$ cat src/rtl/wb_port_if.sv
// Register-file write-port bundle: W-stage write, long-latency result handshake,
// arbitrated register-file write and hazard-unit feedback.
interface wb_port_if;
    logic        pipe_we;
    logic [4:0]  pipe_rd;
    logic [31:0] pipe_data;
    logic        lu_valid;
    logic [4:0]  lu_rd;
    logic [31:0] lu_data;
    logic        lu_ready;
    logic        rf_we;
    logic [4:0]  rf_rd;
    logic [31:0] rf_wdata;
    logic [31:0] pend_mask;
    logic        StallReq;

    modport slave (
        input  pipe_we, pipe_rd, pipe_data, lu_valid, lu_rd, lu_data,
        output lu_ready, rf_we, rf_rd, rf_wdata, pend_mask, StallReq
    );

    modport master (
        output pipe_we, pipe_rd, pipe_data, lu_valid, lu_rd, lu_data,
        input  lu_ready, rf_we, rf_rd, rf_wdata, pend_mask, StallReq
    );
endinterface

$ cat src/rtl/wb_port_arbiter.sv
// Shares the register-file write port: W-stage writes win, long-latency results queue
// and drain into idle cycles, with WAW squash and a starvation stall request.
module wb_port_arbiter #(
    parameter int DEPTH     = 2,
    parameter int STARV_MAX = 8
) (
    input  logic    clk,
    input  logic    rst_n,
    wb_port_if.slave bus
);
    localparam int AW = (DEPTH > 1) ? $clog2(DEPTH) : 1;
    localparam int CW = $clog2(DEPTH + 1);
    localparam int SW = $clog2(STARV_MAX + 1);

    logic [4:0]       r_rd   [DEPTH];
    logic [31:0]      r_data [DEPTH];
    logic [DEPTH-1:0] r_live;
    logic [AW-1:0]    r_wptr, r_rptr;
    logic [CW-1:0]    r_cnt;
    logic [SW-1:0]    r_starv;
    logic [31:0]      r_pend;
    logic             r_stall;

    logic             w_empty, w_full, w_pipe_win, w_head_live;
    logic             w_pop, w_push, w_push_live;
    logic [DEPTH-1:0] w_live_nxt;
    logic [31:0]      w_pend_nxt;
    logic [SW-1:0]    w_starv_nxt;

    assign w_empty     = (r_cnt == '0);
    assign w_full      = (r_cnt == CW'(DEPTH));
    // rst_n gate keeps the port silent while reset is held, even with pipe_we high
    assign w_pipe_win  = rst_n && bus.pipe_we && (bus.pipe_rd != 5'd0);
    assign w_head_live = !w_empty && r_live[r_rptr];
    // a dead head leaves regardless of who owns the port; a live one only when granted
    assign w_pop       = !w_empty && (!r_live[r_rptr] || !w_pipe_win);
    assign w_push      = bus.lu_valid && !w_full;
    assign w_push_live = (bus.lu_rd != 5'd0) && !(w_pipe_win && bus.lu_rd == bus.pipe_rd);

    assign bus.lu_ready  = !w_full;
    assign bus.pend_mask = r_pend;
    assign bus.StallReq  = r_stall;

    always_comb begin
        bus.rf_we    = 1'b0;
        bus.rf_rd    = 5'd0;
        bus.rf_wdata = 32'd0;
        if (w_pipe_win) begin
            bus.rf_we    = 1'b1;
            bus.rf_rd    = bus.pipe_rd;
            bus.rf_wdata = bus.pipe_data;
        end else if (w_head_live) begin
            bus.rf_we    = 1'b1;
            bus.rf_rd    = r_rd[r_rptr];
            bus.rf_wdata = r_data[r_rptr];
        end
    end

    always_comb begin
        w_live_nxt = r_live;
        for (int i = 0; i < DEPTH; i++)
            if (w_pipe_win && r_rd[i] == bus.pipe_rd) w_live_nxt[i] = 1'b0;
        if (w_pop)  w_live_nxt[r_rptr] = 1'b0;
        if (w_push) w_live_nxt[r_wptr] = w_push_live;
    end

    always_comb begin
        w_pend_nxt = '0;
        for (int i = 0; i < DEPTH; i++) begin
            if (w_live_nxt[i]) begin
                if (w_push && r_wptr == AW'(i)) w_pend_nxt[bus.lu_rd] = 1'b1;
                else                            w_pend_nxt[r_rd[i]]   = 1'b1;
            end
        end
    end

    always_comb begin
        w_starv_nxt = r_starv;
        if (w_pop || w_empty)
            w_starv_nxt = '0;
        else if (w_head_live && r_starv != SW'(STARV_MAX))
            w_starv_nxt = r_starv + SW'(1);
    end

    always_ff @(posedge clk or negedge rst_n) begin
        if (!rst_n) begin
            r_live  <= '0;
            r_wptr  <= '0;
            r_rptr  <= '0;
            r_cnt   <= '0;
            r_starv <= '0;
            r_pend  <= '0;
            r_stall <= 1'b0;
        end else begin
            r_live  <= w_live_nxt;
            r_pend  <= w_pend_nxt;
            r_starv <= w_starv_nxt;
            r_stall <= (w_starv_nxt == SW'(STARV_MAX));
            if (w_push) r_wptr <= r_wptr + AW'(1);
            if (w_pop)  r_rptr <= r_rptr + AW'(1);
            case ({w_push, w_pop})
                2'b10:   r_cnt <= r_cnt + CW'(1);
                2'b01:   r_cnt <= r_cnt - CW'(1);
                default: r_cnt <= r_cnt;
            endcase
        end
    end

    // payload needs no reset: liveness alone decides whether an entry is used
    always_ff @(posedge clk) begin
        if (w_push) begin
            r_rd[r_wptr]   <= bus.lu_rd;
            r_data[r_wptr] <= bus.lu_data;
        end
    end
endmodule

$ cat src/flat_wrapper.sv
// flat-port wrapper written by rule: the top's interface ports become plain ports
module wb_port_arbiter_flat 
#(
    parameter int DEPTH     = 2,
    parameter int STARV_MAX = 8
)
  (clk, rst_n, bus_pipe_we, bus_pipe_rd, bus_pipe_data, bus_lu_valid, bus_lu_rd, bus_lu_data, bus_lu_ready, bus_rf_we, bus_rf_rd, bus_rf_wdata, bus_pend_mask, bus_StallReq);
  wb_port_if bus_i ();
  input  logic clk;
  input  logic rst_n;
  input wire logic [$bits(bus_i.pipe_we)-1:0] bus_pipe_we;
  input wire logic [$bits(bus_i.pipe_rd)-1:0] bus_pipe_rd;
  input wire logic [$bits(bus_i.pipe_data)-1:0] bus_pipe_data;
  input wire logic [$bits(bus_i.lu_valid)-1:0] bus_lu_valid;
  input wire logic [$bits(bus_i.lu_rd)-1:0] bus_lu_rd;
  input wire logic [$bits(bus_i.lu_data)-1:0] bus_lu_data;
  output wire logic [$bits(bus_i.lu_ready)-1:0] bus_lu_ready;
  output wire logic [$bits(bus_i.rf_we)-1:0] bus_rf_we;
  output wire logic [$bits(bus_i.rf_rd)-1:0] bus_rf_rd;
  output wire logic [$bits(bus_i.rf_wdata)-1:0] bus_rf_wdata;
  output wire logic [$bits(bus_i.pend_mask)-1:0] bus_pend_mask;
  output wire logic [$bits(bus_i.StallReq)-1:0] bus_StallReq;
  assign bus_i.pipe_we = bus_pipe_we;
  assign bus_i.pipe_rd = bus_pipe_rd;
  assign bus_i.pipe_data = bus_pipe_data;
  assign bus_i.lu_valid = bus_lu_valid;
  assign bus_i.lu_rd = bus_lu_rd;
  assign bus_i.lu_data = bus_lu_data;
  assign bus_lu_ready = bus_i.lu_ready;
  assign bus_rf_we = bus_i.rf_we;
  assign bus_rf_rd = bus_i.rf_rd;
  assign bus_rf_wdata = bus_i.rf_wdata;
  assign bus_pend_mask = bus_i.pend_mask;
  assign bus_StallReq = bus_i.StallReq;
  wb_port_arbiter #(.DEPTH(DEPTH), .STARV_MAX(STARV_MAX)) u_core (.clk(clk), .rst_n(rst_n), .bus(bus_i));
endmodule
$ cat config.mk
export PLATFORM = asap7
export DESIGN_NAME = wb_port_arbiter_flat
export DESIGN_NICKNAME = d
export VERILOG_FILES = /design/src/rtl/wb_port_if.sv /design/src/rtl/wb_port_arbiter.sv /design/src/flat_wrapper.sv
export SDC_FILE = /design/constraint.sdc
export NUM_CORES = 1
export LEC_CHECK = 0
export ABC_AREA = 1
export BUFFER_PORTS_ARGS = -buffer_cell BUFx4_ASAP7_75t_R
export CAP_MARGIN = 20
export CORE_ASPECT_RATIO = 0.75
export CORE_MARGIN = 1.2
export CORE_UTILIZATION = 62
export CORNER = TC
export CTS_CLUSTER_DIAMETER = 8
export DETAILED_ROUTE_END_ITERATION = 6
export PLACE_DENSITY = 0.88
export SLEW_MARGIN = 20
export SYNTH_ARGS = -nofsm -noshare
export SYNTH_HDL_FRONTEND = slang
export SYNTH_SLANG_ARGS = --single-unit
$ cat constraint.sdc
# times in ps, capacitances in fF
create_clock -name clk -period 540 [get_ports clk]
set_clock_uncertainty 5 [all_clocks]
set_input_delay 54 -clock clk [delete_from_list [all_inputs] [get_ports clk]]
set_output_delay 54 -clock clk [all_outputs]
set_load 1 [all_outputs]
# [Word level (Yosys, flattened, before mapping)]
# Memories as Yosys holds them, arrays and structs flattened.
# Cells that the tools add are included.
[op_classes] n_addsub=5 order_cmp=10 eq_ne=8 n_mux=32 bitwise=5 n_reduce_logical=28
[op_table] operator="$mux W32" n=6
[op_table] operator="$or A32 B32 Y32" n=2
[op_table] operator="$lt A5 B6 Y1 const B" n=3
[op_table] operator="$logic_and A1 B1 Y1" n=17
[op_table] operator="$demux W1 S5" n=3
[op_table] operator="$eq A5 B5 Y1" n=3
[op_table] operator="$ge A5 B1 Y1 const B" n=3
[op_table] operator="$mux W1" n=13
[op_table] operator="$mux W5" n=2
[op_table] operator="$reduce_bool A5 Y1" n=2
[op_table] operator="$mux W4" n=2
[op_table] operator="$logic_not A1 Y1" n=5
[op_table] operator="$add A4 B1 Y4 const B" n=1
[op_table] operator="$eq A2 B2 Y1 const B" n=2
[op_table] operator="$eq A4 B4 Y1 const B" n=1
[op_table] operator="$lt A1 B2 Y1 const B" n=2
[op_table] operator="$mux W2" n=2
[op_table] operator="$ne A4 B4 Y1 const B" n=1
[op_table] operator="$pmux W2 S2" n=1
[op_table] operator="$add A1 B1 Y1 const B" n=2
[op_table] operator="$add A2 B1 Y2 const B" n=1
[op_table] operator="$and A2 B2 Y2" n=1
[op_table] operator="$bwmux W2" n=1
[op_table] operator="$demux W1 S1" n=2
[op_table] operator="8 further kinds" n=10
[word_totals] reg_bits=43 ramBits=74 elab_cells=97 mem_count=2
[mem_list] name="u_core.r_data" depth=2 width=32 rd=1 rd_clocked_by_memory_dff=0 write_ports=1 line="wb_port_arbiter.sv:16" text="logic [31:0] r_data [DEPTH];"
[mem_list] name="u_core.r_rd" depth=2 width=5 rd=3 rd_clocked_by_memory_dff=0 write_ports=1 line="wb_port_arbiter.sv:15" text="logic [4:0] r_rd [DEPTH];"

# [Logic depth before layout (Yosys ltp)]
# Gate-level depths: netlist of run 1.
[depth] word_depth=13 ltp_mapped=10 depth_no_buf=9

# [Worst setup path before layout of run 1]
# Ideal clock, no wire load.
[synth_path] kind="reg-to-output" start="register u_core.r_rptr" end="output bus_rf_wdata[27]" t_arrival_ps=258.4 required_time_ps=481.0 path_slack_ps=222.6 stages_incl_launch_ff=9 path_cell_list="DFFASRHQNx1 > BUFx6f > INVx2 > AO21x2 > NOR2x1 > BUFx3 > BUFx2 > OA211x2 > AO21x1"
[synth_via] elab_chain_cells=5 word_cells_on_any_way=6 cone_classes="mux (4); reduce/logical (1); memory (1)"
[synth_lines] item="from (decl)" line="wb_port_arbiter.sv:18" text="logic [AW-1:0] r_wptr, r_rptr;"
[synth_lines] item="from (signal assigned)" line="wb_port_arbiter.sv:100" text="if (w_pop) r_rptr <= r_rptr + AW'(1);"
[synth_lines] item="$mux W1 (not written as such) (2 in a row)" line="wb_port_arbiter.sv:34" text="assign w_head_live = !w_empty && r_live[r_rptr];"
[synth_lines] item="$logic_and A1 B1 Y1" line="wb_port_arbiter.sv:34"
[synth_lines] item="$mux W32 (*)" line="wb_port_arbiter.sv:52" text="end else if (w_head_live) begin"
[synth_lines] item="$mux W32 (*)" line="wb_port_arbiter.sv:48" text="if (w_pipe_win) begin"
[synth_lines] item="to (decl)" line="flat_wrapper.sv:20" text="output wire logic [$bits(bus_i.rf_wdata)-1:0] bus_rf_wdata;"
# Every way passes the cells marked *; elsewhere a longest branch is shown, timed or not. The select of a mux whose other input is x is not followed.

# [Worst setup path in the final report of run 1]
[layout_path] start="register u_core.r_rptr" end="output bus_rf_rd[2]"
[layout_via] elab_chain_cells=5 word_cells_on_any_way=6 cone_classes="mux (4); reduce/logical (1); memory (1)"
[layout_lines] item="$mux W1 (not written as such) (2 in a row)" line="wb_port_arbiter.sv:34"
[layout_lines] item="$logic_and A1 B1 Y1" line="wb_port_arbiter.sv:34"
[layout_lines] item="$mux W5 (*)" line="wb_port_arbiter.sv:52"
[layout_lines] item="$mux W5 (*)" line="wb_port_arbiter.sv:48"
[layout_lines] item="to (decl)" line="flat_wrapper.sv:19" text="output wire logic [$bits(bus_i.rf_rd)-1:0] bus_rf_rd;"
# Marks and branches as above.

==> results of run 1 <==
==> logic make-up after synthesis <==
kind of cell              count (synthesis)  synth area share, %
DFF                                     117                 33.3
AOI/OAI and AO/OA                       282                 26.1
and+or+nand+nor                         356                 28.1
other                                     1               0.0385
buffers and inverters                   171                 9.47
xor gates and xnor gates                 21                 2.96
==> through the flow <==
stage	instances	cell area (um^2)	utilization, %	hold WS [ps]
4_1_cts	1221	136	77.4	2.03
3_5_place_dp	1157	128	72.3	66.6
2_1_floorplan	990	115	-	27.8
5_1_grt	1221	136	77.4	0.656
3_3_place_gp	1157	128	72.3	66.0
6_report	1221	136	77.4	4.21
==> flip-flops by register name, summed over array words and instances (netlist names) <==
name and cells:
u_core.r_cnt 2, u_core.r_wptr 1, u_core.r_starv 4, u_core.r_rd 10, u_core.bus.pend_mask 32, u_core.r_data 64
u_core.r_live 2, u_core.bus.StallReq 1, u_core.r_rptr 1
==> cell usage after synthesis <==
cell type / n / area share, %
XNOR2x2: 9 / 1.3
OR3x1: 121 / 9.3
NAND2x1: 87 / 6.7
AOI211x1: 1 / 0.15
AOI21x1: 1 / 0.10
DFFASRHQNx1: 43 / 14
BUFx3: 13 / 1.0
BUFx6f: 8 / 1.0
NAND3x1: 2 / 0.28
NAND2x2: 2 / 0.26
DFFHQNx1: 74 / 19
TIEHIx1: 1 / 0.039
INVx2: 4 / 0.21
OAI21x1: 134 / 14
AO21x1: 113 / 8.7
AND3x1: 3 / 0.23
OR3x2: 1 / 0.090
AND2x2: 35 / 2.7
AO21x2: 1 / 0.090
OA211x2: 32 / 3.3
NOR2x1: 91 / 7.0
NOR2x2: 6 / 0.77
OR2x2: 2 / 0.15
BUFx2: 53 / 3.4
BUFx4f: 4 / 0.41
INVx1: 89 / 3.4
XOR2x2: 12 / 1.7
NOR3x1: 1 / 0.14
AND4x1: 5 / 0.45
==> routing by layer <==
metal  wire length (um)  vias up  global-route usage [%]
M3                 1160      808                    22.5
M5                  118        0                    3.89
M2                  913     4742                    29.2
M4                  379      111                    4.85
M7                    0        -                       0
M1                    -     3445                       -
M6                    0        0                       0
==> area by class of cell <==
class / instances / area [um^2] / area share, %
multi-input combinational: 659 / 64.9 / 47.6
sequential: 117 / 37.9 / 27.8
timing repair buffer: 193 / 18.6 / 13.7
clock buffer: 20 / 4.45 / 3.26
inverter: 93 / 4.13 / 3.02
tap: 84 / 2.45 / 1.80
clock inverter: 12 / 2.08 / 1.53
tie: 43 / 1.88 / 1.38
==> critical path, delay by kind of cell (launching register included) <==
family / cells / cell delay (ps)
compound gates: 2 / 49
simple gates: 3 / 101
flops: 1 / 101
buf+inv: 2 / 70
==> power by group <==
group / total [W] / leakage (nW) / internal [W] / switching (W)
clock network: 0.000318 / 8.32 / 0.000188 / 0.000130
registers: 0.000503 / 23.3 / 0.000406 / 0.0000972
logic: 0.000796 / 86.1 / 0.000357 / 0.000439
==> layout by cell type (no fill, tap or decap), drive strengths merged <==
cell type / synthesis / final
AND2: 35 / 35
DFFHQN: 74 / 74
AND4: 5 / 5
OR3: 122 / 122
AOI21: 1 / 1
XOR2: 12 / 12
NAND3: 2 / 2
DFFASRHQN: 43 / 43
TIEHI: 1 / 43
AO21: 114 / 114
CKINVDC: 0 / 4
NOR2: 97 / 97
XNOR2: 9 / 9
OAI21: 134 / 134
AND3: 3 / 3
NAND2: 89 / 89
BUF: 78 / 213
INV: 93 / 101
NOR3: 1 / 1
AOI211: 1 / 1
OR2: 2 / 2
OA211: 32 / 32
==> final timing paths <==
| kind | from | end | depth (start not counted) |
|---|---|---|---|
| worst max-delay path | u_core.r_rptr | bus_rf_rd[2] | 7 |
| worst min-delay path | bus_lu_rd[3] | u_core.r_rd[0][3] | 2 |
| worst max register to register | u_core.r_cnt[1] | u_core.bus.pend_mask[26] | 9 |
| worst min register to register | u_core.r_data[0][23] | u_core.r_data[0][23] | 2 |
| max in group asynchronous | rst_n | u_core.r_cnt[0] | 2 |
| min in group asynchronous | rst_n | u_core.bus.pend_mask[15] | 2 |
==> what timing repair did <==
action                                 CTS  global route
resized for setup                        0             0
hold buffers                            32             0
endpoints found under the hold margin   64             0
==> key figures, run 1 <==
Timing
  • # setup viols final: 0
  • Fin. Hold Viols: 0
  • Ratio of final minimum period to clock period: 88.2%
  • Fmax: 2100 MHz
  • RSZ-0062 raised after global routing: false
  • Worst-Margin Slew: between 200 and 250 ps
  • Tmin final: about 480 ps
  • Slew margin rel.: roughly a third
  • Final slew viol count: 0
  • Fin Setup TNS: 0 ps
  • Final setup margin: 63.8 ps

Detailed routing
  • First-iteration detailed-routing DRC count: 241
  • Post-route ant nets: 0
  • Vias: 9106
  • WL final: 2.57 mm
  • Detailed-route DRC error count: 0
  • Via/cell ratio: 7.46
  • Drt pass-1 iters: 4
  • Wire per inst: 2.10 um

Yosys
  • Post-Syn Instances: 948
  • Avg Cell Area, Syn: approximately 0.12 um^2
  • Syn. warnings: 1
  • Number of library cell types mapped by synthesis: 29
  • Post-synthesis sequential area ratio: 33.3%
  • Synth Register Bits: 117
  • Netlist Area Pre-Place: ~110 um^2

Setup path
  • WP data required: roughly 480 ps
  • Crit Path Max Fanout: 39
  • Startpoint Class: flip-flop
  • CP endpoint kind: primary output
  • CP Data Arrival Time: 417 ps
  • CP cell instances: AND2x2 -> AO21x2 -> NOR2x1 -> BUFx3 -> AND4x1 -> AO21x1 -> BUFx4
  • Slowest CP cell: DFFASRHQNx1
  • Crit Path Class: reg -> out
  • Reg2reg setup slack: roughly 120 ps
  • Maximum single-stage delay on the critical path: roughly 100 ps

Global routing
  • GRT Total Usage: around 12%
  • Largest net degree at the start of global routing: 71
  • First-pass GRT wire length: 4.06 mm
  • GR Overflow Total: 0
  • Via count of the first global-routing pass: 8148

Place
  • Post-DP HPWL: around 1.8 mm
  • Port buffer count: between 100 and 150
  • Routability Congestion: ~0.56
  • Pre-CTS setup slack: 133 ps

Clocking
  • CTS tree: done
  • H-Tree Depth: 4
  • Post CTS Setup Buffer Count: 0
  • Root buffer cell: BUFx4
  • Cts bufs inserted: 17
  • Clock sink count: about 120
  • CTS clock-pin slew for the worst setup and hold paths: between 15 and 20 ps
  • Clk buf depth: 2
  • Clock latency on the worst-skew pair: around 87 ps

Floorplan
  • Std cell rows: 42
  • Die width: 18.0 um
  • I/O Pins: 150
  • Initial core utilization: 64.4%
  • Core Box Area: around 180 um^2
  • Die ar.: 255 um^2
  • Die Y: 14.1 um

Finish
  • Antenna diodes: 0
  • Nets: around 1200
  • Fill cells: about 850
  • Fraction of layout cells with a size suffix above 1: 28.9%
  • Layout area overhead: 20.1%

Pwr
  • Max VDD drop: 0.00846 V
  • Pwr Density: 11900 mW/mm^2
  • Total Power: ~0.0016 W
  • Pleak: 118 nW

Job
  • Max-cap violations: 0

Outcome
  • Outcome: finished clean

Worst hold path
  • Worst min path class: in -> reg
(Power assumes the default switching activity.)
==> run 2, diff against run 1 <==
- CORE_UTILIZATION: 62 -> 50
- PLACE_DENSITY: 0.88 -> 0.74
==> run 2 against run 1 <==
  * Register-to-register slack got worse by 9 ps
  * Total power decreased by 0.23%
  * Die area increased by 20%
==> key figures, run 2 (synthesized netlist as in run 1, its figures left out) <==
Global routing
  • Largest net degree at the start of global routing: 63
  • Via count of the first global-routing pass: between 8000 and 9000
  • GR Overflow Total: 0
  • GRT Total Usage: under 10%
  • First-pass GRT wire length: 3.98 mm

Clocking
  • Post CTS Setup Buffer Count: 0
  • H-Tree Depth: 4
  • Clock sink count: 117
  • Clk buf depth: 2
  • CTS clock-pin slew for the worst setup and hold paths: 16 ps
  • Resize count post-CTS: 0
  • CTS tree: done
  • Cts bufs inserted: 17
  • Clock latency on the worst-skew pair: 84 ps
  • Root buffer cell: BUFx4

Setup path
  • Reg2reg setup slack: 114 ps
  • Startpoint Class: flip-flop
  • R2R depth: 7
  • Critical R2R Launch: u_core.r_rptr
  • CP Data Arrival Time: 460 ps
  • Worst R2R End: u_core.bus.pend_mask[13]
  • WP data required: 481 ps
  • CP endpoint kind: primary output
  • Crit Path Max Fanout: 39
  • Crit Path Class: reg -> out

Detailed routing
  • Wire per inst: 2.03 um
  • Detailed-route DRC error count: 0
  • Drt pass-1 iters: 4
  • WL final: between 2 and 3 mm
  • Vias: 8795
  • Via/cell ratio: 7.14
  • Post-route ant nets: 0
  • First-iteration detailed-routing DRC count: 187

Timing
  • RSZ-0062 raised after global routing: false
  • Tmin final: 519 ps
  • Worst-Margin Slew: 228 ps
  • # setup viols final: 0
  • Final slew viol count: 0
  • Final setup margin: 20.5 ps
  • Slew margin rel.: 28.8%
  • Fmax: 1930 MHz
  • Ratio of final minimum period to clock period: a little over nine tenths
  • Fin Setup TNS: 0 ps
  • Fin. Hold Viols: 0

Pwr
  • Max VDD drop: 0.00543 V
  • Pwr Density: ~12000 mW/mm^2
  • Pleak: 118 nW

Floorplan
  • Die width: 19.8 um
  • I/O Pins: 150
  • Initial core utilization: between 50% and 60%
  • Std cell rows: 47
  • Core Box Area: 220 um^2
  • Die Y: 15.5 um
  • Die ar.: 306 um^2

Finish
  • Antenna diodes: 0
  • Fraction of layout cells with a size suffix above 1: 29.0%
  • Commonest non-fill, non-tap cells in the layout: 150 x BUFx4, 134 x OAI21x1, 121 x OR3x1, 113 x AO21x1, 91 x NOR2x1
  • Layout area overhead: 21.0%
  • Biggest register: u_core.r_data
  • Fin util: 62.5%
  • Commonest non-fill, non-tap cell in the layout: BUFx4
  • Fill cells: 1197
  • Nets: 1203
  • Max FFs per register: 64

Job
  • Max-cap violations: 0

Worst hold path
  • Worst min path class: in -> async

Place
  • Port buffer count: 149
  • Routability Congestion: 0.562
  • Pre-CTS setup slack: approximately 120 ps
  • Post-DP HPWL: 1.77 mm

Outcome
  • Outcome: finished clean
==> run 2: area by class of cell <==
type                       count  area [um^2]  area share [%]
sequential                   117         37.9            27.6
multi-input combinational    659         64.9            47.2
inverter                      93         4.13            3.00
tap                           94         2.74            1.99
clock buffer                  19         4.24            3.09
clock inverter                13         2.89            2.10
timing repair buffer         194         18.8            13.7
tie                           43         1.88            1.37
==> run 2: stage by stage <==
step	hold WS, ps	cells	total power, W	cell area [um^2]
2_1_floorplan	27.8	990	0.00117	115
3_3_place_gp	66.3	1167	0.00129	128
3_5_place_dp	66.6	1167	0.00129	128
4_1_cts	0.861	1231	0.00162	137
5_1_grt	0.259	1232	0.00167	137
6_report	3.31	1232	0.00161	137
==> run 2: critical path, stage by stage, from the launching register on <==
cell         delay (ps)
DFFASRHQNx1         101
INVx2                60
AO21x2               38
NOR2x1               12
BUFx3                36
OA211x2              62
AO21x1               24
BUFx4                27
==> run 2: timing repair <==
action | 4_1_cts | 5_1_grt
setup endpoints to repair | 0 | 0
hold buffers | 32 | 1
hold endpoints to repair | 64 | 1
==> run 2: where the power goes <==
group,internal (W),switching [W],leakage [nW]
registers,0.000406,0.0000972,23.3
logic,0.000360,0.000430,86.3
clock network,0.000183,0.000137,8.40
==> run 2: worst max path at each step <==
stage,startpoint,cells after the start,end,slack [ps]
global route,u_core.r_rptr,7,bus_rf_wdata[4],10
detailed placement,u_core.r_rptr,8,u_core.bus.pend_mask[31],117
global placement,u_core.r_rptr,7,bus_rf_wdata[4],128
CTS,u_core.r_rptr,7,bus_rf_wdata[0],32
floorplan,u_core.r_rptr,8,bus_rf_wdata[27],223
finish,u_core.r_rptr,7,bus_rf_wdata[0],21
==> run 2: layer usage <==
metal | GRT usage [%] | wire length (um) | up-vias | share of wire, %
M1 | - | - | 3447 | -
M2 | 24.2 | 994 | 4626 | 40
M3 | 17.9 | 1100 | 614 | 44
M4 | 3.99 | 319 | 106 | 13
M5 | 2.70 | 95 | 2 | 3.8
M6 | 0 | 0 | 0 | 0
M7 | 0 | 0 | - | 0
==> run 3, diff against run 2 <==
- CELL_PAD_IN_SITES_DETAIL_PLACEMENT: not set -> 1
- CELL_PAD_IN_SITES_GLOBAL_PLACEMENT: not set -> 1
- CORE_UTILIZATION: 50 -> 49
- CTS_BUF_LIST: not set -> BUFx4_ASAP7_75t_R
- CTS_CLUSTER_SIZE: not set -> 24
- PLACE_DENSITY: 0.74 -> not set
- PLACE_DENSITY_LB_ADDON: not set -> 0.1
==> run 3 against run 2 <==
  * Die area increased by 1.8%
  * Fmax increased by 8.8%
  * Combinational power increased by 2%
  * Critical path type unchanged
  * Worst hold slack improved by 4.0 ps
  * Total power decreased by 7.6%
==> key figures, run 3 (synthesized netlist as in run 1, its figures left out) <==
Global routing
  • GR Overflow Total: 0
  • Via count of the first global-routing pass: 8612
  • First-pass GRT wire length: about 4.5 mm
  • GRT Total Usage: 11.1%
  • Largest net degree at the start of global routing: between 50 and 60

Floorplan
  • Core Box Area: 227 um^2
  • Std cell rows: 48
  • Die ar.: 311 um^2
  • Initial core utilization: ~50%
  • Die width: approximately 20 um
  • I/O Pins: 150
  • Die Y: 15.6 um

Finish
  • Biggest register: u_core.r_data
  • Max FFs per register: 64
  • Commonest non-fill, non-tap cells in the layout: 167 x BUFx4, 134 x OAI21x1, 121 x OR3x1, 113 x AO21x1, 91 x NOR2x1
  • Nets: 1205
  • Commonest non-fill, non-tap cell in the layout: BUFx4
  • Fill cells: 1747
  • Layout area overhead: 17.7%
  • Fraction of layout cells with a size suffix above 1: 29.1%
  • Non-filler instance count after layout: 1236
  • Antenna diodes: 0

Detailed routing
  • Via/cell ratio: 7.23
  • Detailed-route DRC error count: 0
  • Wire per inst: 2.28 um
  • First-iteration detailed-routing DRC count: 192
  • Drt pass-1 iters: 4
  • Post-route ant nets: 0
  • WL final: 2.82 mm
  • Vias: 8939

Worst hold path
  • Worst hold stages: 2
  • Min-Delay Endpoint: u_core.r_rd[1][3]
  • Worst Min Path Start: bus_lu_rd[3]
  • Worst min path class: in -> reg

Clocking
  • Clock latency on the worst-skew pair: about 77 ps
  • H-Tree Depth: 4
  • Clk buf depth: 2
  • Clock sink count: 117
  • Cts bufs inserted: 17
  • CTS tree: done
  • Root buffer cell: BUFx4
  • CTS clock-pin slew for the worst setup and hold paths: ~26 ps
  • Resize count post-CTS: 0

Pwr
  • Pwr Density: 11100 mW/mm^2
  • Total Power: 0.00149 W
  • Max VDD drop: 0.00319 V
  • Pleak: roughly 110 nW

Timing
  • Fin Setup TNS: 0 ps
  • Ratio of final minimum period to clock period: 88.4%
  • # setup viols final: 0
  • Final setup margin: 62.6 ps
  • RSZ-0062 raised after global routing: false
  • Slew margin rel.: 29.6%
  • Tmin final: approximately 480 ps
  • Final slew viol count: 0
  • Fmax: 2090 MHz
  • Worst-Margin Slew: 225 ps
  • Fin. Hold Viols: 0

Place
  • Port buffer count: 149
  • Post-DP HPWL: 1.96 mm
  • Pre-CTS setup slack: 108 ps
  • Routability Congestion: 0.561
  • Placed Cells: 1168

Setup path
  • CP endpoint kind: primary output
  • WP data required: 481 ps
  • CP Data Arrival Time: about 420 ps
  • Maximum single-stage delay on the critical path: 78 ps
  • R2R depth: 9
  • Crit Path Class: reg -> out
  • Crit Path Max Fanout: 57
  • Startpoint Class: flip-flop
  • CP startpoint: u_core.r_rptr
  • Critical R2R Launch: u_core.r_cnt[1]
  • Reg2reg setup slack: 145 ps
  • Slowest CP cell: BUFx3
  • Worst R2R End: u_core.bus.pend_mask[26]
  • CP cell instances: INVx2 -> BUFx3 -> NAND2x1 -> OA211x2 -> AO21x1 -> BUFx4

Job
  • Max-cap violations: 0

Outcome
  • Outcome: finished clean
## run 3: worst max-delay path by stage
stage / cells past startpoint / endpoint / slack, ps
after floorplan: 8 / bus_rf_wdata[27] / 223
after global placement: 7 / bus_rf_wdata[3] / 114
after detailed placement: 7 / bus_rf_wdata[4] / 108
after CTS: 7 / bus_rf_wdata[4] / 20
after global routing: 7 / bus_rf_wdata[8] / 48
final: 6 / bus_rf_wdata[8] / 63
## run 3: stage by stage
step                utilization [%]  hold WS [ps]  area (um^2)
CTS                            58.9          4.85          134
floorplan                         -          27.8          115
global placement               56.4          57.7          128
global route                   59.0          2.49          134
detailed placement             56.4          57.8          128
finish                         59.0          7.32          134
## run 3: cell type report
class	instances	area, um^2	area share (%)
clock inverters	14	1.47	1.10
flip-flops and latches	117	37.9	28.3
repair buffers	196	18.8	14.1
clock buffers	18	1.84	1.37
multi-input cells	659	64.9	48.5
inverters	93	4.13	3.09
tie cells	43	1.88	1.41
well taps	96	2.80	2.09
## run 3: repair_timing
action                                 CTS  global route
setup endpoints to repair                0             2
setup buffers                            0             2
endpoints found under the hold margin   80             0
hold buffers                            34             0
## run 3: report_power, final
| part | switching (W) | internal [W] | total (W) | leakage [nW] |
|---|---|---|---|---|
| clock network | 0.000114 | 0.0000727 | 0.000187 | 3.65 |
| registers | 0.0000970 | 0.000403 | 0.000500 | 23.3 |
| logic | 0.000443 | 0.000360 | 0.000804 | 86.2 |
## run 3: per-layer routing
layer	vias to the layer above	track usage, %	routed length, um
M1	3451	-	-
M3	563	20.2	1220
M5	0	2.85	107
M2	4825	27.0	1170
M7	-	0	0
M4	100	4.16	319
M6	0	0	0
## run 3: critical path, delay by kind of cell, from the launching register on
family	cells	cell delay, ps
and+or+nand+nor	1	18
DFF	1	72
AOI/OAI and AO/OA	2	70
buffers and inverters	3	145
